==> src/rtl/adder_pipe_pkg.sv <==
`default_nettype none
// ============================================================================
// Module   : adder_pipe_pkg
// Purpose  : Shared constants and stage-count helper for the pipelined adder.
// Revision : 1.0 - initial release
// ============================================================================
package adder_pipe_pkg;

  localparam int   DEF_WIDTH = 64;
  localparam int   DEF_GROUP = 16;

  localparam logic MODE_ADD  = 1'b0;
  localparam logic MODE_SUB  = 1'b1;

  // Returns 0 for an illegal split so the instantiating module can reject it.
  function automatic int calc_ns(input int width, input int group);
    if (group < 1 || width < group || (width % group) != 0) return 0;
    return width / group;
  endfunction

endpackage
`default_nettype wire

==> src/rtl/adder_group.sv <==
`default_nettype none
// ============================================================================
// Module   : adder_group
// Purpose  : Combinational GROUP-bit adder slice with carry into its MSB.
// Revision : 1.0 - initial release
// ============================================================================
module adder_group
  import adder_pipe_pkg::*;
#(
  parameter int GROUP = DEF_GROUP
) (
  input  logic [GROUP-1:0] a,
  input  logic [GROUP-1:0] b,
  input  logic             ci,
  output logic [GROUP-1:0] s,
  output logic             co,
  output logic             cmsb
);

  logic [GROUP:0] w_full;

  assign w_full = {1'b0, a} + {1'b0, b} + {{GROUP{1'b0}}, ci};
  assign s      = w_full[GROUP-1:0];
  assign co     = w_full[GROUP];
  // The MSB sum bit is a^b^carry-in, so the carry into the MSB falls out directly.
  assign cmsb   = a[GROUP-1] ^ b[GROUP-1] ^ w_full[GROUP-1];

endmodule
`default_nettype wire

==> src/rtl/adder_pipe.sv <==
`default_nettype none
// ============================================================================
// Module   : adder_pipe
// Purpose  : Pipelined add/sub, one GROUP-bit slice per stage, valid/ready I/O.
// Revision : 1.0 - initial release
// ============================================================================
module adder_pipe
  import adder_pipe_pkg::*;
#(
  parameter int WIDTH = DEF_WIDTH,
  parameter int GROUP = DEF_GROUP
) (
  input  logic             clk,
  input  logic             rst_n,
  input  logic             in_valid,
  output logic             in_ready,
  input  logic [WIDTH-1:0] a,
  input  logic [WIDTH-1:0] b,
  input  logic             cin,
  input  logic             sub,
  output logic             out_valid,
  input  logic             out_ready,
  output logic [WIDTH-1:0] sum,
  output logic             cout,
  output logic             ovf,
  output logic             zero
);

  localparam int NS = calc_ns(WIDTH, GROUP);

  if (NS == 0) begin : g_bad_split
    $error("adder_pipe: WIDTH must be a positive multiple of GROUP");
  end

  logic             w_en;
  logic             w_accept;
  logic [WIDTH-1:0] w_bp;
  logic             w_cp;

  logic [NS-1:0]    r_v;
  logic [NS-1:0]    r_c;
  logic [WIDTH-1:0] r_s [NS];
  logic [WIDTH-1:0] r_a [NS];
  logic [WIDTH-1:0] r_b [NS];
  logic             r_ovf;

  logic [GROUP-1:0] w_ga [NS];
  logic [GROUP-1:0] w_gb [NS];
  logic [GROUP-1:0] w_gs [NS];
  logic [NS-1:0]    w_gci;
  logic [NS-1:0]    w_gco;
  logic             w_gcm [NS];

  // One global enable: the whole pipe moves or the whole pipe holds.
  assign w_en     = !r_v[NS-1] || out_ready;
  assign w_accept = in_valid && w_en;
  assign in_ready = w_en;

  assign w_bp = (sub == MODE_SUB) ? ~b   : b;
  assign w_cp = (sub == MODE_SUB) ? ~cin : cin;

  for (genvar k = 0; k < NS; k++) begin : g_stage
    if (k == 0) begin : g_head
      assign w_ga[k]  = a[GROUP-1:0];
      assign w_gb[k]  = w_bp[GROUP-1:0];
      assign w_gci[k] = w_cp;
    end else begin : g_tail
      assign w_ga[k]  = r_a[k-1][k*GROUP +: GROUP];
      assign w_gb[k]  = r_b[k-1][k*GROUP +: GROUP];
      assign w_gci[k] = r_c[k-1];
    end

    adder_group #(
      .GROUP (GROUP)
    ) u_grp (
      .a    (w_ga[k]),
      .b    (w_gb[k]),
      .ci   (w_gci[k]),
      .s    (w_gs[k]),
      .co   (w_gco[k]),
      .cmsb (w_gcm[k])
    );
  end

  always_ff @(posedge clk) begin
    if (!rst_n) begin
      r_v   <= '0;
      r_c   <= '0;
      r_ovf <= 1'b0;
      for (int k = 0; k < NS; k++) begin
        r_s[k] <= '0;
      end
    end else if (w_en) begin
      r_v[0]             <= w_accept;
      r_s[0][GROUP-1:0]  <= w_gs[0];
      r_a[0]             <= a;
      r_b[0]             <= w_bp;
      r_c[0]             <= w_gco[0];
      for (int k = 1; k < NS; k++) begin
        r_v[k]                  <= r_v[k-1];
        r_s[k]                  <= r_s[k-1];
        r_s[k][k*GROUP +: GROUP] <= w_gs[k];
        r_a[k]                  <= r_a[k-1];
        r_b[k]                  <= r_b[k-1];
        r_c[k]                  <= w_gco[k];
      end
      r_ovf <= w_gcm[NS-1] ^ w_gco[NS-1];
    end
  end

  assign out_valid = r_v[NS-1];
  assign sum       = r_s[NS-1];
  assign cout      = r_c[NS-1];
  assign ovf       = r_ovf;
  assign zero      = (r_s[NS-1] == '0);

endmodule
`default_nettype wire
==> config.mk <==
export PLATFORM = ihp-sg13g2
export DESIGN_NAME = adder_pipe
export DESIGN_NICKNAME = d
export VERILOG_FILES = /design/src/rtl/adder_pipe_pkg.sv /design/src/rtl/adder_group.sv /design/src/rtl/adder_pipe.sv
export SDC_FILE = /design/constraint.sdc
export NUM_CORES = 1
export LEC_CHECK = 0
export ABC_AREA = 1
export BUFFER_PORTS_ARGS = -buffer_cell sg13g2_buf_2
export CORE_ASPECT_RATIO = 0.75
export CORE_MARGIN = 20
export CORE_UTILIZATION = 26
export DETAILED_ROUTE_END_ITERATION = 16
export GPL_ROUTABILITY_DRIVEN = 0
export PLACE_DENSITY = 0.49
export SYNTH_ARGS = -nofsm -noshare
export SYNTH_HDL_FRONTEND = slang
export SYNTH_SLANG_ARGS = --single-unit
export TNS_END_PERCENT = 30
==> constraint.sdc <==
create_clock -name clk -period 2.3 [get_ports clk]
set_input_delay 0.23 -clock clk [delete_from_list [all_inputs] [get_ports clk]]
set_output_delay 0.23 -clock clk [all_outputs]
set_load 0.03 [all_outputs]
==> results_dict.tcl <==
set metrics [dict create \
    drt_iter0_markers 401 \
    cts_buffers 55 \
    fin_crit_sh_pct 89.3 \
    wire_per_inst_microns 25.5 \
    grt_max_degree 9 \
    die_w_microns 436 \
    syn-cell-area_sq_um 30600 \
    hold_ws_ps 115 \
    dp.cells 2488 \
    yosysTopAreaCell "dfrbpq_1" \
    clock.fmax_mhz 487 \
    switching_share_pct 20.2 \
    antennaDiodeCount 0 \
    dr.pass1.iters 4 \
    synth_top_area_share_pct 57.7 \
    crit_arrival_ps 2220 \
    leakagePower_nw 5000 \
    internal_power_mw 14.0 \
    rows 77 \
    ys_top_cells_by_area "dfrbpq_1, nand2_1, o21ai_1" \
    grt_usage_pct 5.80 \
    worstMarginPinSlew_ps 427 \
    crit_type "reg2reg" \
    cp.required_ps 2460 \
    pwr-share-seq_pct 56.2 \
    fin_util_pct 33.1 \
    p_sw_mw 3.56 \
    cts_tree "done" \
    final_area_sq_um 38100 \
    drv_slew 0 \
    final_cells 2552 \
    coreArea_sq_um 115000 \
    routed-wl-metal3_mm 28.8 \
    power_density_nw_per_um2 461 \
    tns_ps 0 \
    critPathLaunchType "register" \
    pre_cts_ws_ps 48.2 \
    ant_nets 0 \
    fin_skew_ps 6.65 \
    combPwrFrac_pct 12.0 \
    grt_pass1_vias 13874 \
    maxCapViolations 0 \
    synth_cell_types 25 \
    dieArea_sq_um 147000 \
    run_status "finished, final reports clean" \
    path_clk_slew_ps 30 \
    viasPerCell 5.02 \
    dr_wl_metal4_microns 725 \
    drt-metal2-wl_mm 35.5 \
    hold_path.class "in2reg" \
    drcViolationCount 0 \
    setup_slack_ps 247 \
    synthCells 1874 \
    clock_latency_ps 280 \
    initial_utilization_pct 26.6 \
    fanout_violations 0 \
    htreeDepth 3 \
    syn_to_final_growth_pct 24.4 \
    taps 0 \
    rsz0062_at_grt "yes" \
    cts-root-buf "buf_16" \
    pwr-share-clk_pct 31.8 \
    final_nets 2684 \
    routed_wl_mm 65.0 \
    ir_drop_mv 22.7 \
    clkSinkCount 361 \
    vias 12821 \
    finalSetupViolCount 0 \
    slew_headroom_pct 83.0 \
    antenna_found_initial 0 \
    synth.avg_cell_area_sq_um 16.4 \
    total_power_mw 17.6 \
    yosysSeqAreaShare_pct 57.7 \
    drive_gt1_share_pct 11.6 \
    gr-total-overflow 0 \
    hpwl_mm 53.1 \
    end_kind "register" \
    place_area_sq_um 35400 \
    clk_path_buf_depth 3 \
    die_h_microns 337 \
    num-fill-cells 7575 \
    cts_hold_buf 0 \
    cp_max_fo 3 \
    yosysWarningCount 1 \
    hold_violations 0 \
    synth_seq_cells 361 \
    ios 203 \
    fin_crit_ps 2050 \
    grt_pass1_wl_mm 98.4 \
    portBuffers 202 \
]
logic make-up (layout without fill, tap and decap cells):
| family | count (synthesis) | count (layout) | synth area share [%] |
|---|---|---|---|
| simple gates | 673 | 673 | 17.1 |
| compound gates | 373 | 373 | 11.1 |
| flops | 361 | 361 | 57.7 |
| buf+inv | 314 | 632 | 6.23 |
| xor+xnor | 100 | 100 | 4.74 |
| mux | 52 | 52 | 3.08 |
| other cells | 1 | 361 | 0.0237 |
metal layers:
layer | vias up | track usage, % | share of wire, %
Metal5 | - | 0 | 0
Metal4 | 0 | 0.0459 | 1.1
Metal3 | 75 | 9.69 | 44
Metal2 | 5480 | 13.9 | 55
Metal1 | 7266 | - | -
cell usage after synthesis, drive strengths merged:
library cell	instances
nor2	113
nor2b	14
a21oi	105
buf	81
nand4	3
a22oi	1
inv	233
o21ai	265
nand2	452
dfrbpq	361
a21o	2
nor3	1
xnor2	36
nand3b	8
xor2	64
nand3	47
tiehi	1
mux2	52
nor4	16
nand2b	19
flip-flops by register name (all words and copies together), names as in the netlist:
register	flops
r_v	4
ovf	1
r_s	160
r_b	96
r_c	4
r_a	96
repair_timing:
item / 4_1_cts / 5_1_grt
setup buffers: 0 / 5
endpoints found under the setup margin: 0 / 6
resized for setup: 0 / 2
worst max-delay path: stages (launching register included):
cell,delay [ps]
dfrbpq_1,190
xor2_1,130
nand2_1,80
o21ai_1,80
nand2_1,100
nand2_1,70
nand2_2,60
nand3_1,60
nand3_1,80
nand2b_1,60
nand3_1,90
nand2_2,80
nand2_2,70
nand2_1,60
nand3_1,80
nand2_1,60
nand2_1,70
nand2b_1,70
nand3b_1,150
a21oi_1,120
nand2b_1,70
nand2_1,40
nand2_1,50
power groups by stage:
stage          registers (mW)  logic [mW]  clock network [mW]
2_1_floorplan            9.96        1.34                   0
3_3_place_gp             9.95        2.11                   0
3_5_place_dp             9.97        2.13                   0
4_1_cts                  9.91        2.14                5.71
5_1_grt                  9.97        2.41                5.96
6_report                 9.89        2.10                5.60
cells in the final DEF, fill, tap and decap left out:
cell type | Yosys | layout
nand2b_1 | 15 | 15
nand2b_2 | 4 | 4
buf_8 | 1 | 1
nor2_1 | 113 | 113
o21ai_1 | 265 | 265
buf_2 | 0 | 207
buf_1 | 79 | 131
nand3b_1 | 8 | 8
inv_1 | 233 | 234
tiehi | 1 | 361
nor2b_1 | 14 | 14
dfrbpq_1 | 361 | 360
nor4_1 | 16 | 16
nand4_1 | 3 | 3
buf_16 | 1 | 58
a21oi_2 | 1 | 1
nor3_1 | 1 | 1
a21oi_1 | 104 | 104
nand2_1 | 429 | 428
buf_4 | 0 | 1
mux2_1 | 52 | 52
a21o_1 | 2 | 2
nand3_1 | 47 | 47
dfrbpq_2 | 0 | 1
a22oi_1 | 1 | 1
xnor2_1 | 36 | 36
xor2_1 | 64 | 64
nand2_2 | 23 | 24
final timing paths:
kind / startpoint / cells past startpoint / slack, ps / end
worst min register to register: r_b[0][40] / 2 / 280 / r_b[1][40]
worst max-delay path: r_a[2][48] / 22 / 250 / ovf
worst max register to register: r_a[2][48] / 22 / 250 / ovf
worst min-delay path: a[61] / 3 / 110 / r_a[0][61]
layout make-up:
cell class / count / area, sq um / area share [%]
tie: 361 / 2620 / 6.87
sequential: 361 / 17700 / 46.4
clock inverter: 1 / 5.44 / 0.0143
timing repair buffer: 340 / 2870 / 7.52
clock buffer: 58 / 2630 / 6.90
multi-input combinational: 1198 / 11000 / 29.0
inverter: 233 / 1270 / 3.33
Note: power is estimated with default switching activity, not from simulation.
